===== src/rtl/lcd_pkg.sv =====
// Shared definitions for the LCD init sequencer: script ROM encoding,
// panel command constants, sequencer states and SPI shifter phases.
package lcd_pkg;

    // Script entry opcodes
    typedef enum logic [1:0] {
        OP_CMD   = 2'd0,
        OP_DATA  = 2'd1,
        OP_DELAY = 2'd2,
        OP_END   = 2'd3
    } script_op_t;

    // Panel commands and parameters used by the built-in init script
    localparam logic [7:0] CMD_SLPOUT    = 8'h11;
    localparam logic [7:0] CMD_COLMOD    = 8'h3A;
    localparam logic [7:0] CMD_DISPON    = 8'h29;
    localparam logic [7:0] COLMOD_RGB565 = 8'h55;

    localparam int SCRIPT_IDX_W = 3;

    typedef struct packed {
        script_op_t op;
        logic [7:0] data;
    } script_entry_t;

    // Sequencer states
    typedef enum logic [2:0] {
        RST_LO,
        RST_HI,
        FETCH,
        XFER,
        GAP,
        DELAY,
        USER_IDLE,
        USER_XFER
    } seq_state_t;

    // Phases of one SPI byte: SCK low, SCK high, trailing hold before CS rises
    typedef enum logic [1:0] {
        PH_LOW,
        PH_HIGH,
        PH_TAIL
    } spi_phase_t;

    // Built-in init script; indices past the last entry read as END
    function automatic script_entry_t script_rom(input logic [SCRIPT_IDX_W-1:0] idx);
        script_entry_t e;
        case (idx)
            3'd0:    e = '{op: OP_CMD,   data: CMD_SLPOUT};
            3'd1:    e = '{op: OP_DELAY, data: 8'h00};
            3'd2:    e = '{op: OP_CMD,   data: CMD_COLMOD};
            3'd3:    e = '{op: OP_DATA,  data: COLMOD_RGB565};
            3'd4:    e = '{op: OP_CMD,   data: CMD_DISPON};
            default: e = '{op: OP_END,   data: 8'h00};
        endcase
        return e;
    endfunction

    function automatic int max_int(input int a, input int b);
        return (a > b) ? a : b;
    endfunction

endpackage


===== src/rtl/lcd_spi_byte_tx.sv =====
// SPI mode-0 byte shifter, MSB first. CS falls and bit 7 is presented on the
// edge that accepts start; each bit is SCK_DIV cycles low then SCK_DIV cycles
// high, followed by an SCK_DIV-cycle low hold before CS rises, giving a
// CS-low window of exactly 17*SCK_DIV cycles. done is high in the final
// cycle of that window so the owner can move on at the CS-rise edge.
module lcd_spi_byte_tx
    import lcd_pkg::*;
#(
    parameter int SCK_DIV = 4
) (
    input  logic       clk,
    input  logic       rst_n,
    input  logic       start,
    input  logic [7:0] tx_byte,
    output logic       busy,
    output logic       done,
    output logic       sck,
    output logic       sda,
    output logic       cs
);

    localparam int             DIV_W    = $clog2(SCK_DIV);
    localparam logic [DIV_W-1:0] DIV_LAST = DIV_W'(SCK_DIV - 1);

    spi_phase_t       phase;
    logic [DIV_W-1:0] div_cnt;
    logic [2:0]       bit_cnt;
    logic [6:0]       shreg;

    // Phase/bit sequencing and pin registers for one byte
    always_ff @(posedge clk) begin
        // NOTE: every state element here is assigned with <= so all flops
        // update together from pre-edge values; blocking = would leak the
        // new value into later statements of the same edge.
        if (!rst_n) begin
            busy    <= 1'b0;
            phase   <= PH_LOW;
            div_cnt <= '0;
            bit_cnt <= '0;
            shreg   <= '0;
            sck     <= 1'b0;
            sda     <= 1'b0;
            cs      <= 1'b1;
        end else if (!busy) begin
            if (start) begin
                busy    <= 1'b1;
                phase   <= PH_LOW;
                div_cnt <= '0;
                bit_cnt <= '0;
                shreg   <= tx_byte[6:0];
                sck     <= 1'b0;
                sda     <= tx_byte[7];
                cs      <= 1'b0;
            end
        end else if (div_cnt != DIV_LAST) begin
            div_cnt <= div_cnt + DIV_W'(1);
        end else begin
            div_cnt <= '0;
            case (phase)
                PH_LOW: begin
                    sck   <= 1'b1;
                    phase <= PH_HIGH;
                end
                PH_HIGH: begin
                    sck <= 1'b0;
                    if (bit_cnt == 3'd7) begin
                        phase <= PH_TAIL;
                    end else begin
                        // SDA only moves on the SCK falling edge
                        bit_cnt <= bit_cnt + 3'd1;
                        sda     <= shreg[6];
                        shreg   <= {shreg[5:0], 1'b0};
                        phase   <= PH_LOW;
                    end
                end
                PH_TAIL: begin
                    cs    <= 1'b1;
                    busy  <= 1'b0;
                    phase <= PH_LOW;
                end
                default: begin
                    cs    <= 1'b1;
                    busy  <= 1'b0;
                    phase <= PH_LOW;
                end
            endcase
        end
    end

    assign done = busy && (phase == PH_TAIL) && (div_cnt == DIV_LAST);

endmodule


===== src/rtl/lcd_init_seq.sv =====
// LCD bring-up sequencer: hardware reset pulse, built-in init script over
// SPI, then a valid/ready byte port for upstream command/pixel logic.
module lcd_init_seq
    import lcd_pkg::*;
#(
    parameter int SCK_DIV        = 4,
    parameter int RST_LOW_CYC    = 1048576,
    parameter int RST_WAIT_CYC   = 1048576,
    parameter int SLEEP_WAIT_CYC = 4320000,
    parameter int GAP_CYC        = 4
) (
    input  logic       CLK,
    input  logic       RSTN,
    input  logic       TX_VALID,
    input  logic       TX_DC,
    input  logic [7:0] TX_DATA,
    output logic       TX_READY,
    output logic       INIT_DONE,
    output logic       LED,
    output logic       SCK,
    output logic       SDA,
    output logic       DC,
    output logic       CS,
    output logic       RST
);

    localparam int MAX_CYC = max_int(max_int(RST_LOW_CYC, RST_WAIT_CYC),
                                     max_int(SLEEP_WAIT_CYC, GAP_CYC));
    localparam int CNT_W   = $clog2(MAX_CYC + 1);

    // The FETCH cycle that follows RST_HI is part of the post-reset wait, so
    // RST_HI itself lasts one cycle less than RST_WAIT_CYC.
    localparam int RST_HI_CYC = (RST_WAIT_CYC >= 2) ? RST_WAIT_CYC - 1 : 1;

    localparam logic [CNT_W-1:0] RST_LO_LAST = CNT_W'(RST_LOW_CYC - 1);
    localparam logic [CNT_W-1:0] RST_HI_LAST = CNT_W'(RST_HI_CYC - 1);
    localparam logic [CNT_W-1:0] SLEEP_LAST  = CNT_W'(SLEEP_WAIT_CYC - 1);
    localparam logic [CNT_W-1:0] GAP_LAST    = CNT_W'(GAP_CYC - 1);

    seq_state_t              state, state_nxt;
    logic [CNT_W-1:0]        cnt, cnt_nxt;
    logic [SCRIPT_IDX_W-1:0] idx, idx_nxt;
    logic                    rst_q, rst_nxt;
    logic                    dc_q, dc_nxt;
    logic                    led_q, led_nxt;
    logic                    init_done_q, init_done_nxt;

    script_entry_t entry;
    logic          spi_start;
    logic [7:0]    spi_byte;
    logic          spi_busy;
    logic          spi_done;

    assign entry = script_rom(idx);

    // Sequencer state and registered outputs
    always_ff @(posedge CLK) begin
        if (!RSTN) begin
            state       <= RST_LO;
            cnt         <= '0;
            idx         <= '0;
            rst_q       <= 1'b0;
            dc_q        <= 1'b0;
            led_q       <= 1'b0;
            init_done_q <= 1'b0;
        end else begin
            state       <= state_nxt;
            cnt         <= cnt_nxt;
            idx         <= idx_nxt;
            rst_q       <= rst_nxt;
            dc_q        <= dc_nxt;
            led_q       <= led_nxt;
            init_done_q <= init_done_nxt;
        end
    end

    // Next-state, counter and byte-launch decisions
    always_comb begin
        // NOTE: every signal written below gets a default first, so no path
        // through the case can leave one unassigned and infer a latch.
        state_nxt     = state;
        cnt_nxt       = cnt;
        idx_nxt       = idx;
        rst_nxt       = rst_q;
        dc_nxt        = dc_q;
        led_nxt       = led_q;
        init_done_nxt = init_done_q;
        spi_start     = 1'b0;
        spi_byte      = (state == USER_IDLE) ? TX_DATA : entry.data;

        case (state)
            RST_LO: begin
                if (cnt == RST_LO_LAST) begin
                    cnt_nxt   = '0;
                    rst_nxt   = 1'b1;
                    led_nxt   = 1'b1;
                    state_nxt = RST_HI;
                end else begin
                    cnt_nxt = cnt + CNT_W'(1);
                end
            end

            RST_HI: begin
                if (cnt == RST_HI_LAST) begin
                    cnt_nxt   = '0;
                    idx_nxt   = '0;
                    state_nxt = FETCH;
                end else begin
                    cnt_nxt = cnt + CNT_W'(1);
                end
            end

            FETCH: begin
                case (entry.op)
                    OP_CMD, OP_DATA: begin
                        dc_nxt    = (entry.op == OP_DATA);
                        led_nxt   = ~led_q;
                        spi_start = 1'b1;
                        state_nxt = XFER;
                    end
                    OP_DELAY: begin
                        cnt_nxt   = '0;
                        state_nxt = DELAY;
                    end
                    default: begin
                        init_done_nxt = 1'b1;
                        led_nxt       = 1'b1;
                        state_nxt     = USER_IDLE;
                    end
                endcase
            end

            XFER, USER_XFER: begin
                if (spi_done) begin
                    cnt_nxt   = '0;
                    state_nxt = GAP;
                end
            end

            // Shared inter-byte gap; after init it returns to the user port
            GAP: begin
                if (cnt == GAP_LAST) begin
                    cnt_nxt = '0;
                    if (init_done_q) begin
                        state_nxt = USER_IDLE;
                    end else begin
                        idx_nxt   = idx + SCRIPT_IDX_W'(1);
                        state_nxt = FETCH;
                    end
                end else begin
                    cnt_nxt = cnt + CNT_W'(1);
                end
            end

            DELAY: begin
                if (cnt == SLEEP_LAST) begin
                    cnt_nxt   = '0;
                    idx_nxt   = idx + SCRIPT_IDX_W'(1);
                    state_nxt = FETCH;
                end else begin
                    cnt_nxt = cnt + CNT_W'(1);
                end
            end

            USER_IDLE: begin
                if (TX_VALID && TX_READY) begin
                    dc_nxt    = TX_DC;
                    spi_start = 1'b1;
                    state_nxt = USER_XFER;
                end
            end

            default: begin
                cnt_nxt   = '0;
                state_nxt = RST_LO;
            end
        endcase
    end

    lcd_spi_byte_tx #(
        .SCK_DIV(SCK_DIV)
    ) u_spi (
        .clk    (CLK),
        .rst_n  (RSTN),
        .start  (spi_start),
        .tx_byte(spi_byte),
        .busy   (spi_busy),
        .done   (spi_done),
        .sck    (SCK),
        .sda    (SDA),
        .cs     (CS)
    );

    assign TX_READY  = (state == USER_IDLE) && !spi_busy;
    assign INIT_DONE = init_done_q;
    assign LED       = led_q;
    assign DC        = dc_q;
    assign RST       = rst_q;

endmodule


===== config.mk =====
export PLATFORM = ihp-sg13g2
export DESIGN_NAME = lcd_init_seq
export DESIGN_NICKNAME = d
export VERILOG_FILES = /design/src/rtl/lcd_pkg.sv /design/src/rtl/lcd_spi_byte_tx.sv /design/src/rtl/lcd_init_seq.sv
export SDC_FILE = /design/constraint.sdc
export NUM_CORES = 1
export LEC_CHECK = 0
export BUFFER_PORTS_ARGS = -buffer_cell sg13g2_buf_2
export CORE_MARGIN = 20
export CORE_UTILIZATION = 31
export CTS_BUF_LIST = sg13g2_buf_4 sg13g2_buf_8
export CTS_CLUSTER_SIZE = 4
export DETAILED_ROUTE_END_ITERATION = 16
export HOLD_SLACK_MARGIN = 0.15
export PLACE_DENSITY = 0.48
export SYNTH_ARGS = -nofsm -noshare
export SYNTH_HDL_FRONTEND = slang
export SYNTH_SLANG_ARGS = --single-unit

===== constraint.sdc =====
create_clock -name CLK -period 1.6 [get_ports CLK]
set_clock_uncertainty 0.1 [all_clocks]
set_input_delay 0.08 -clock CLK [delete_from_list [all_inputs] [get_ports CLK]]
set_output_delay 0.08 -clock CLK [all_outputs]
set_load 0.02 [all_outputs]

==> results of run 1 <==
[critical path, cell delays in order (launching register included)]
cell and delay (ns):
dfrbpq_2 0.21, or4_1 0.22, or4_2 0.23, o21ai_1 0.14, nand2_1 0.18, or3_1 0.18
a221oi_1 0.13
[layer usage]
layer   vias up  GRT usage [%]  wire length [um]
Metal2     1332           11.8              5650
Metal1     1548              -                 -
Metal4        0              0                79
Metal5        -              0                 0
Metal3       20           8.44              5130
[power by group through the flow]
stage	logic (mW)	registers (mW)	clock network, mW
2_1_floorplan	0.0409	1.75	0
3_3_place_gp	0.0694	1.75	0
3_5_place_dp	0.0694	1.75	0
4_1_cts	0.0843	1.72	0.545
5_1_grt	0.0974	1.72	0.597
6_report	0.0875	1.73	0.516
[stage by stage]
step	std cells	utilization, %	total power, mW	cell area [sq um]
finish	501	38.5	2.33	6890
detailed placement	468	36.0	1.82	6440
CTS	492	37.8	2.35	6770
global placement	468	36.0	1.82	6440
floorplan	416	-	1.79	6080
global route	501	38.5	2.42	6890
[layout make-up]
| type | count | area (sq um) |
|---|---|---|
| Clock buffer | 9 | 131 |
| Sequential cell | 51 | 2510 |
| Tie cell | 51 | 370 |
| Timing Repair Buffer | 91 | 844 |
| Inverter | 15 | 87.1 |
| Fill cell | 1166 | 11000 |
| Multi-Input combinational cell | 279 | 2920 |
| Clock inverter | 5 | 27.2 |
[how the worst max path moves through the flow]
stage | to | slack [ns] | depth (start not counted)
6_report | state[2] | 0.08 | 6
5_1_grt | state[2] | -0.004 | 6
4_1_cts | state[2] | 0.05 | 6
3_5_place_dp | state[2] | 0.07 | 6
3_3_place_gp | state[2] | 0.05 | 6
2_1_floorplan | state[2] | 0.04 | 7
[registers in the layout, indices dropped and copies added, names as in the netlist]
name,flops
idx,3
state,3
INIT_DONE,1
RST,1
u_spi.div_cnt,2
u_spi.busy,1
u_spi.sck,1
u_spi.phase,2
u_spi.cs,1
LED,1
u_spi.shreg,7
DC,1
cnt,23
u_spi.sda,1
u_spi.bit_cnt,3
[cells in the mapped netlist (5+ instances only)]
library cell,n,area share (%)
xor2_1,18,4.6
nor2b_1,6,0.95
nand3_1,15,2.4
nand2_1,26,3.3
nand3b_1,8,1.8
inv_1,12,1.1
mux2_1,8,2.5
and3_1,7,1.6
nand2b_1,11,1.7
a21oi_1,29,4.6
or4_1,6,1.5
buf_1,10,1.3
o21ai_1,25,4.0
dfrbpq_1,51,44
nand4_1,13,2.5
buf_8,5,2.1
nor2_1,41,5.2
nor4_1,5,0.95
and2_1,10,1.6
a221oi_1,5,1.3
nor3_1,16,2.5
a22oi_1,7,1.3
[kinds of logic (layout without fill, tap and decap cells)]
kind of cell | Yosys count | after routing | synth area share, %
muxes | 8 | 8 | 2.54
AOI/OAI and AO/OA | 71 | 71 | 12.3
xor gates and xnor gates | 22 | 22 | 5.58
DFF | 51 | 51 | 43.7
and+or+nand+nor | 178 | 178 | 30.0
other | 1 | 51 | 0.127
buffers and inverters | 35 | 120 | 5.74
[timing repair]
action                     CTS  global route
setup buffers                0             9
setup endpoints to repair    0            26
hold endpoints to repair    17             0
resized for setup            0            13
hold buffers                10             0
==> impl_results.md, run 1 <==
- Run status: finished, final reports clean
- Most frequent cells in the layout: buf_1 (52), tiehi (51), dfrbpq_1 (45)
- Switching part of the total: between 15 and 20%
- Final period util: around 95%
- Vias: between 2000 and 3000
- Num tapcells: 0
- Clock insertion delay at the later pin of the skew report: 0.24 ns
- Crit path DAT: between 1.5 and 2 ns
- Detail Route Antenna Nets: 0
- Max-slew headroom: between 80% and 90%
- Share of cells above drive strength 1: 12.0%
- Peak VDD IR: 4710 uV
- Die Wd: 176 um
- NetSw: around 0.35 mW
- H-tree levels: 3
- Largest net degree at the start of global routing: 9
- Syn Area/Cell: 15.6 sq um
- Worst-case clock buffer depth: 2
- Final setup fails: 0
- Worst R2R Start: cnt[8]
- DPL Wire Length: about 8.4 mm
- Hold WC Path Type: register to register
- I/O Pins: 20
- Synthesis Warnings: 1
- Initial DRC count: 90
- R2r setup slk: 0.08 ns
- Power share of the clock group: 22.2%
- Critical path class: register to register
- Vias per cell: roughly 5.8
- Critical path launch point type: register
- Min-Delay Endpoint: RST
- Seq/Total Area, Yosys: 43.7%
- Synth Instances: 366
- Clock root buffer: buf_4
- Yosys reg bits: 51
- Fin worst setup slack: between 0.08 and 0.09 ns
- Max Cap Viol: 0
- Reg2Reg Capture Point: state[2]
- Wirelength per Cell: 21.7 um
- Worst hold path startpoint: RST
- Post-Route WL: 10.9 mm
- Row Count: 35
- # DRC: 0
- Fin crit period: about 1.5 ns
- Slew Limit Fails: 0
- Initial core utilization: 31.9%
- Initial antenna violation count: 0
- CTS clock-pin slew for the worst setup and hold paths: roughly 0.060 ns
- Height of the chip: 176 um
- Worst slack at placement: slightly below 0.07 ns
- Setup TNS: 0 ns
- Top_reg_cell synth: dfrbpq_1
- Total GRT Usage: roughly 5.0%
- Total CTS buffers: 9
- Nets: 510
- Fmax: 658 MHz
- Cell internal pwr: between 1.5 and 2 mW
- DIE AREA: 30900 sq um
- Sequential share of power: between 70% and 80%
- Routability Congestion: 0.460
- Vias in the first global route: 3062
- Worst Path Max Fanout: 5
- CTS tree: done
- CP Launch Point: cnt[8]
- Core ar.: 17900 sq um
- First-pass iteration count of the detailed router: 4
- Max-fanout violation count: 0
- Power per cell area: around 340 nW/um^2
- CP required: 1.60 ns
- Worst slew pin tran: roughly 0.25 ns
- Mapped Area: 5720 sq um
- Fin. Hold Viols: 0
- Reg2Reg Depth: 6
- First-pass GRT wire length: 18.1 mm
- Most common cell after layout, fill and taps aside: buf_1
- Ant diodes: 0
- Num Clock Sinks: 51
- Synthesis-to-finish area growth: 20.5%
- Port buffer count: 19
- Pleak: 710 nW
- RSZ-0062 raised after global routing: yes
- Comb power frac: between 3 and 4%
- Hold Slack: 0.193 ns
- GRT Residual Overflow: 0
- Setup crit end kind: register
- Worst hold stages: 2
- Number of distinct library cells after synthesis: 36
(Power assumes the default switching activity.)
==> run 2, diff against run 1 <==
ABC_AREA = 1   (was not set)
PLACE_DENSITY = 0.49   (was 0.48)
==> impl_results.md, run 2 <==
- Complex-gate fraction of the synthesized area: 14.0% (was 12.3%)
- CTS tree: done (unchanged)
- Crit-path slowest cell: dlygate4sd3_1 (was or4_2)
- Most common cell after layout, fill and taps aside: nor2_1 (was buf_1)
- Worst hold path startpoint: u_spi.div_cnt[0] (was RST)
- Min-Delay Endpoint: u_spi.div_cnt[0] (was RST)
- Hold Slack: 0.193 ns (about the same)
- Largest family of logic cells by synthesized area: simple AND/OR/NAND/NOR gates (unchanged)
- Vias in the first global route: 2812 (was 3062)
- Worst slew pin tran: 0.263 ns (was 0.255 ns)
- Setup crit end kind: register (unchanged)
- Synth Instances: 398 (was 366)
- Run status: finished, final reports clean (unchanged)
- Height of the chip: 172 um (was 176 um)
- GRT Residual Overflow: 0 (unchanged)
- Number of distinct library cells after synthesis: 28 (was 36)
- Worst-case clock buffer depth: 2 (unchanged)
- Initial antenna violation count: 0 (unchanged)
- Reg with most FFs: cnt (unchanged)
- DPL Wire Length: 8.00 mm (was 8.44 mm)
- Core ar.: 17000 sq um (was 17900 sq um)
- Routability Congestion: 0.486 (was 0.460)
- Max reg flops: 23 (unchanged)
- Fin area: 6570 sq um (was 6890 sq um)
- Initial core utilization: 32.0% (was 31.9%)
- Num tapcells: 0 (unchanged)
- DIE AREA: 29700 sq um (was 30900 sq um)
- Finished Layout Cells: 521 (was 501)
- CTS clock-pin slew for the worst setup and hold paths: 0.05 ns (was 0.06 ns)
- Top cells by count, synth: nor2_1 (68), nand2_1 (56), dfrbpq_1 (51) (was dfrbpq_1 (51), nor2_1 (41), a21oi_1 (29))
- Biggest regs: cnt (23), u_spi.shreg (7) (unchanged)
- Power per cell area: 563 nW/um^2 (was 338 nW/um^2)
- Design Power: 3.70 mW (was 2.33 mW)
- Peak VDD IR: 16200 uV (was 4710 uV)
- Crit path DAT: 1.53 ns (was 1.52 ns)
- Fin worst setup slack: 0.0988 ns (was 0.0800 ns)
- Initial DRC count: 114 (was 90)
- Port buffer count: 19 (unchanged)
- H-tree levels: 3 (unchanged)
- Max stage delay on crit path: 0.38 ns (was 0.23 ns)
- Most frequent cells in the layout: nor2_1 (65), tiehi (51), nand2_1 (51) (was buf_1 (52), tiehi (51), dfrbpq_1 (45))
- Syn Area/Cell: 13.6 sq um (was 15.6 sq um)
- Yosys reg bits: 51 (unchanged)
- Row Count: 34 (was 35)
- Total GRT Usage: 4.90% (was 4.97%)
- Top_reg_cell synth: dfrbpq_1 (unchanged)
- Wirelength per Cell: 19.5 um (was 21.7 um)
- Max Cap Viol: 0 (unchanged)
- Vias per cell: 5.35 (was 5.79)
- Detail Route Antenna Nets: 0 (unchanged)
- Synthesis Warnings: 1 (unchanged)
- Worst slack at placement: -0.00302 ns (was 0.0693 ns)
- Ant diodes: 0 (unchanged)
- Worst Path Max Fanout: 6 (was 5)
- CP required: 1.63 ns (was 1.60 ns)
- Vias: 2785 (was 2900)
- Dpl cell area: 6090 sq um (was 6440 sq um)
- Synth top area share: 46.0% (was 43.7%)
- Hold WC Path Type: register to register (unchanged)
- # DRC: 0 (unchanged)
- Die Wd: 172 um (was 176 um)
- First-pass GRT wire length: 16.4 mm (was 18.1 mm)
- Post-Route WL: 10.2 mm (was 10.9 mm)
- Yosys top cell by area: dfrbpq_1 (unchanged)
- Clock root buffer: buf_4 (unchanged)
- Final period util: 93.8% (was 95.0%)
- Worst R2R Start: state[0] (was cnt[8])
- Top cells by area, synth: dfrbpq_1 (46%), nor2_1 (9.1%), a21oi_1 (7.7%) (was dfrbpq_1 (44%), nor2_1 (5.2%), a21oi_1 (4.6%))
- Post-synthesis mux area share: 0% (was 2.54%)
- Final Core Density: 38.7% (was 38.5%)
- Worst hold stages: 1 (was 2)
- Cells after DPL: 484 (was 468)
- Reg2Reg Capture Point: DC (was state[2])
- Nets: 530 (was 510)
- First-pass iteration count of the detailed router: 4 (unchanged)
- XOR/XNOR Fraction of Synth Area: 1.60% (was 5.58%)
- R2r setup slk: 0.1 ns (was 0.08 ns)
- Reg2Reg Depth: 10 (was 6)
- Total CTS buffers: 9 (unchanged)
- Pleak: 664 nW (was 710 nW)
- Crit-path cells: inv_4, nand2_2, nor2_2, buf_1, inv_1, nand2_1, inv_1, a21oi_1, a21oi_1, dlygate4sd3_1 (was or4_1, or4_2, o21ai_1, nand2_1, or3_1, a221oi_1)
- Largest net degree at the start of global routing: 9 (unchanged)
- Critical path class: register to register (unchanged)
- Final setup fails: 0 (unchanged)
- Setup TNS: 0 ns (unchanged)
- Most frequent cell after synthesis: nor2_1 (was dfrbpq_1)
- Area of the multi-input gates: 2590 sq um (was 2920 sq um)
- Seq/Total Area, Yosys: 46.0% (was 43.7%)
- Fin crit period: 1.50 ns (was 1.52 ns)
- Area share of and/or/nand/nor cells after synthesis: 31.3% (was 30.0%)
- Fmax: 666 MHz (was 658 MHz)
- Critical path launch point type: register (unchanged)
- Max-slew headroom: 89.5% (was 89.8%)
- Fin. Hold Viols: 0 (unchanged)
- Fill cells: 1115 (was 1166)
- Clock insertion delay at the later pin of the skew report: 0.25 ns (was 0.24 ns)
- Mapped Area: 5430 sq um (was 5720 sq um)
- Slew Limit Fails: 0 (unchanged)
- FF/Latch Area: 2500 sq um (was 2510 sq um)
- Num Clock Sinks: 51 (unchanged)
- Synthesis-to-finish area growth: 21.0% (was 20.5%)
- Share of cells above drive strength 1: 14.8% (was 12.0%)
- Max-fanout violation count: 0 (unchanged)
- I/O Pins: 20 (unchanged)
==> run 2: how the worst max path moves through the flow <==
stage | end | cells past startpoint | startpoint
global route | u_spi.shreg[4] | 14 | state[0]
CTS | u_spi.shreg[5] | 13 | state[1]
global placement | u_spi.shreg[4] | 14 | state[0]
finish | DC | 10 | state[0]
detailed placement | u_spi.shreg[5] | 14 | state[0]
floorplan | u_spi.shreg[4] | 14 | state[0]
==> run 2: cells by family after synthesis <==
logic type	after synthesis
other	1
buffers and inverters	57
DFF	51
and+or+nand+nor	203
xor gates and xnor gates	6
AOI/OAI and AO/OA	80
==> run 2: cell type report <==
class | count | area share (%)
Timing Repair Buffer | 66 | 9.85
Inverter | 50 | 4.58
Multi-Input combinational cell | 289 | 39.4
Clock buffer | 9 | 1.99
Clock inverter | 5 | 0.414
Sequential cell | 51 | 38.1
Tie cell | 51 | 5.63
==> run 2: worst max-delay path, delay by kind of cell, from the launching register on <==
kind / cells / cell delay, ns
DFF: 1 / 0.23
buffers and inverters: 5 / 0.68
and+or+nand+nor: 3 / 0.25
AOI/OAI and AO/OA: 2 / 0.14
==> run 2: per-layer routing <==
layer | vias to the layer above | track usage [%] | wire length [um]
Metal1 | 1536 | - | -
Metal2 | 1229 | 11.9 | 5470
Metal3 | 20 | 8.11 | 4590
Metal4 | 0 | 0 | 99
Metal5 | - | 0 | 0
==> run 2: power by group <==
part	total (mW)	switching, mW	internal [mW]
sequential	2.15	0.109	2.04
clock	0.525	0.307	0.217
combinational	1.02	0.622	0.402
total	3.70	1.04	2.66
==> run 2: timing repair <==
| action | 4_1_cts | 5_1_grt |
|---|---|---|
| pin swaps | 0 | 3 |
| endpoints found under the hold margin | 34 | 0 |
| endpoints found under the setup margin | 3 | 25 |
| setup buffers | 0 | 11 |
| gates cloned | 0 | 0 |
| resized for setup | 1 | 15 |
| hold buffers | 12 | 0 |
==> run 3, diff against run 2 <==
CORE_UTILIZATION = 56   (was 31)
PLACE_DENSITY = 0.8   (was 0.49)
SLEW_MARGIN = 20   (was not set)
==> impl_results.md, run 3 (same netlist as run 2, synthesis figures left out) <==
- Die Wd: 138 um (was 172 um)
- Final period util: 93.4% (was 93.8%)
- I/O Pins: 20 (unchanged)
- Most frequent cells in the layout: nor2_1 (66), nand2_1 (53), tiehi (51) (was nor2_1 (65), tiehi (51), nand2_1 (51))
- Worst slack at placement: 0.0706 ns (was -0.00302 ns)
- Final setup fails: 0 (unchanged)
- Share of cells above drive strength 1: 14.0% (was 14.8%)
- Cells after DPL: 479 (was 484)
- Metal2 WL: 5.48 mm (was 5.47 mm)
- Setup crit end kind: register (unchanged)
- # DRC: 0 (unchanged)
- Power per cell area: 564 nW/um^2 (was 563 nW/um^2)
- Clock root buffer: buf_4 (unchanged)
- GRT Residual Overflow: 0 (unchanged)
- Clock insertion delay at the later pin of the skew report: 0.24 ns (was 0.25 ns)
- Fill cells: 476 (was 1115)
- Synthesis-to-finish area growth: 19.8% (was 21.0%)
- Routability Congestion: 0.515 (was 0.486)
- Reg with most FFs: cnt (unchanged)
- Worst slew pin tran: 0.222 ns (was 0.263 ns)
- Vias in the first global route: 2849 (was 2812)
- H-tree levels: 3 (unchanged)
- Most common cell after layout, fill and taps aside: nor2_1 (unchanged)
- Vias per cell: 5.50 (was 5.35)
- Crit path DAT: 1.51 ns (was 1.53 ns)
- CTS tree: done (unchanged)
- Slew Limit Fails: 0 (unchanged)
- Metal4 WL post-DR: 588 um (was 99 um)
- Hold WC Path Type: register to register (unchanged)
- CP required: 1.61 ns (was 1.63 ns)
- Biggest regs: cnt (23), u_spi.shreg (7) (unchanged)
- Num Clock Sinks: 51 (unchanged)
- Run status: finished, final reports clean (unchanged)
- Vias: 2829 (was 2785)
- Total CTS buffers: 9 (unchanged)
- R2r setup slk: 0.11 ns (was 0.1 ns)
- First-pass iteration count of the detailed router: 4 (unchanged)
- Ant diodes: 0 (unchanged)
- Total GRT Usage: 7.29% (was 4.90%)
- Dpl cell area: 6030 sq um (was 6090 sq um)
- Fin. Hold Viols: 0 (unchanged)
- Fin area: 6510 sq um (was 6570 sq um)
- Largest net degree at the start of global routing: 9 (unchanged)
- Finished Layout Cells: 514 (was 521)
- Initial DRC count: 233 (was 114)
- Fin worst setup slack: 0.106 ns (was 0.0988 ns)
- Initial antenna violation count: 0 (unchanged)
- Max-slew headroom: 91.2% (was 89.5%)
- Wirelength per Cell: 19.4 um (was 19.5 um)
- DIE AREA: 19200 sq um (was 29700 sq um)
- Worst hold path startpoint: u_spi.cs (was u_spi.div_cnt[0])
- Worst-case clock buffer depth: 2 (unchanged)
- Fin crit period: 1.49 ns (was 1.50 ns)
- Peak VDD IR: 6190 uV (was 16200 uV)
- Critical path class: register to register (unchanged)
- Row Count: 25 (was 34)
- Setup TNS: 0 ns (unchanged)
- Pleak: 196 nW (was 664 nW)
- Port buffer count: 19 (unchanged)
- Worst Path Max Fanout: 4 (was 6)
- Post-Route WL: 9.95 mm (was 10.2 mm)
- DPL Wire Length: 7.59 mm (was 8.00 mm)
- Design Power: 3.67 mW (was 3.70 mW)
- Worst R2R Start: cnt[2] (was state[0])
- Num tapcells: 0 (unchanged)
- Initial core utilization: 58.7% (was 32.0%)
- Max Cap Viol: 0 (unchanged)
- Fmax: 669 MHz (was 666 MHz)
- Metal3 WL post-DR: 3.88 mm (was 4.59 mm)
- First-pass GRT wire length: 16.3 mm (was 16.4 mm)
- Core ar.: 9250 sq um (was 17000 sq um)
- Max-fanout violation count: 0 (unchanged)
- Critical path launch point type: register (unchanged)
- CP Launch Point: cnt[2] (was state[0])
- Height of the chip: 138 um (was 172 um)
- Detail Route Antenna Nets: 0 (unchanged)
- Max reg flops: 23 (unchanged)
- Nets: 523 (was 530)
- CTS clock-pin slew for the worst setup and hold paths: 0.05 ns (about the same)
-- run 3: cell count changes in the layout (fill, tap and decap cells not counted) --
cell      before  now
buf_1         29   24
buf_2         24   22
nand2_1       51   53
nand2_2       15   13
buf_4          9   10
buf_8          1    0
dfrbpq_1      48   49
dfrbpq_2       3    2
nor2_1        65   66
nor2_2         6    5
nor4_1         5    4
nor4_2         0    1
-- run 3: timing repair --
| action | CTS | global route |
|---|---|---|
| resized for setup | 0 | 15 |
| setup buffers | 0 | 9 |
| hold buffers | 12 | 0 |
| endpoints found under the setup margin | 0 | 31 |
| endpoints found under the hold margin | 26 | 0 |
-- run 3: worst paths after layout --
check        depth (start not counted)        to
max                                  9  state[0]
min                                  2  u_spi.cs
max reg2reg                          9  state[0]
min reg2reg                          2  u_spi.cs
-- run 3: through the flow --
step	util [%]	hold slack, ns
floorplan	-	0.121
global placement	65.2	0.186
detailed placement	65.2	0.192
CTS	69.0	0.207
global route	70.3	0.222
finish	70.3	0.204
-- run 3: layer usage --
metal   GRT usage, %  vias up  part of all wire [%]
Metal4         0.169        0                   5.9
Metal1             -     1522                     -
Metal3          10.6       90                    39
Metal2          19.5     1217                    55
Metal5             0        -                     0
-- run 3: critical path, cell delays in order (launching register included) --
cell and delay (ns):
dfrbpq_1 0.21, nand2_1 0.11, nor3_2 0.17, inv_1 0.10
nor2_2 0.09, nand2_2 0.11, o21ai_1 0.18, nand2_1 0.14
nand2_1 0.06, nor2b_1 0.10
-- run 3: power by group --
group	internal, mW	switching, mW	total [mW]
combinational	0.388	0.628	1.02
sequential	2.04	0.115	2.16
clock	0.217	0.280	0.497
total	2.65	1.02	3.67
-- run 3: cell type report --
| cell class | instances | area (sq um) | area share [%] |
|---|---|---|---|
| clock buffers | 9 | 131 | 2.01 |
| clock inverters | 5 | 27.2 | 0.418 |
| inverters | 50 | 301 | 4.63 |
| multi-input cells | 289 | 2590 | 39.8 |
| flip-flops and latches | 51 | 2500 | 38.4 |
| tie cells | 51 | 370 | 5.69 |
| repair buffers | 59 | 584 | 8.98 |
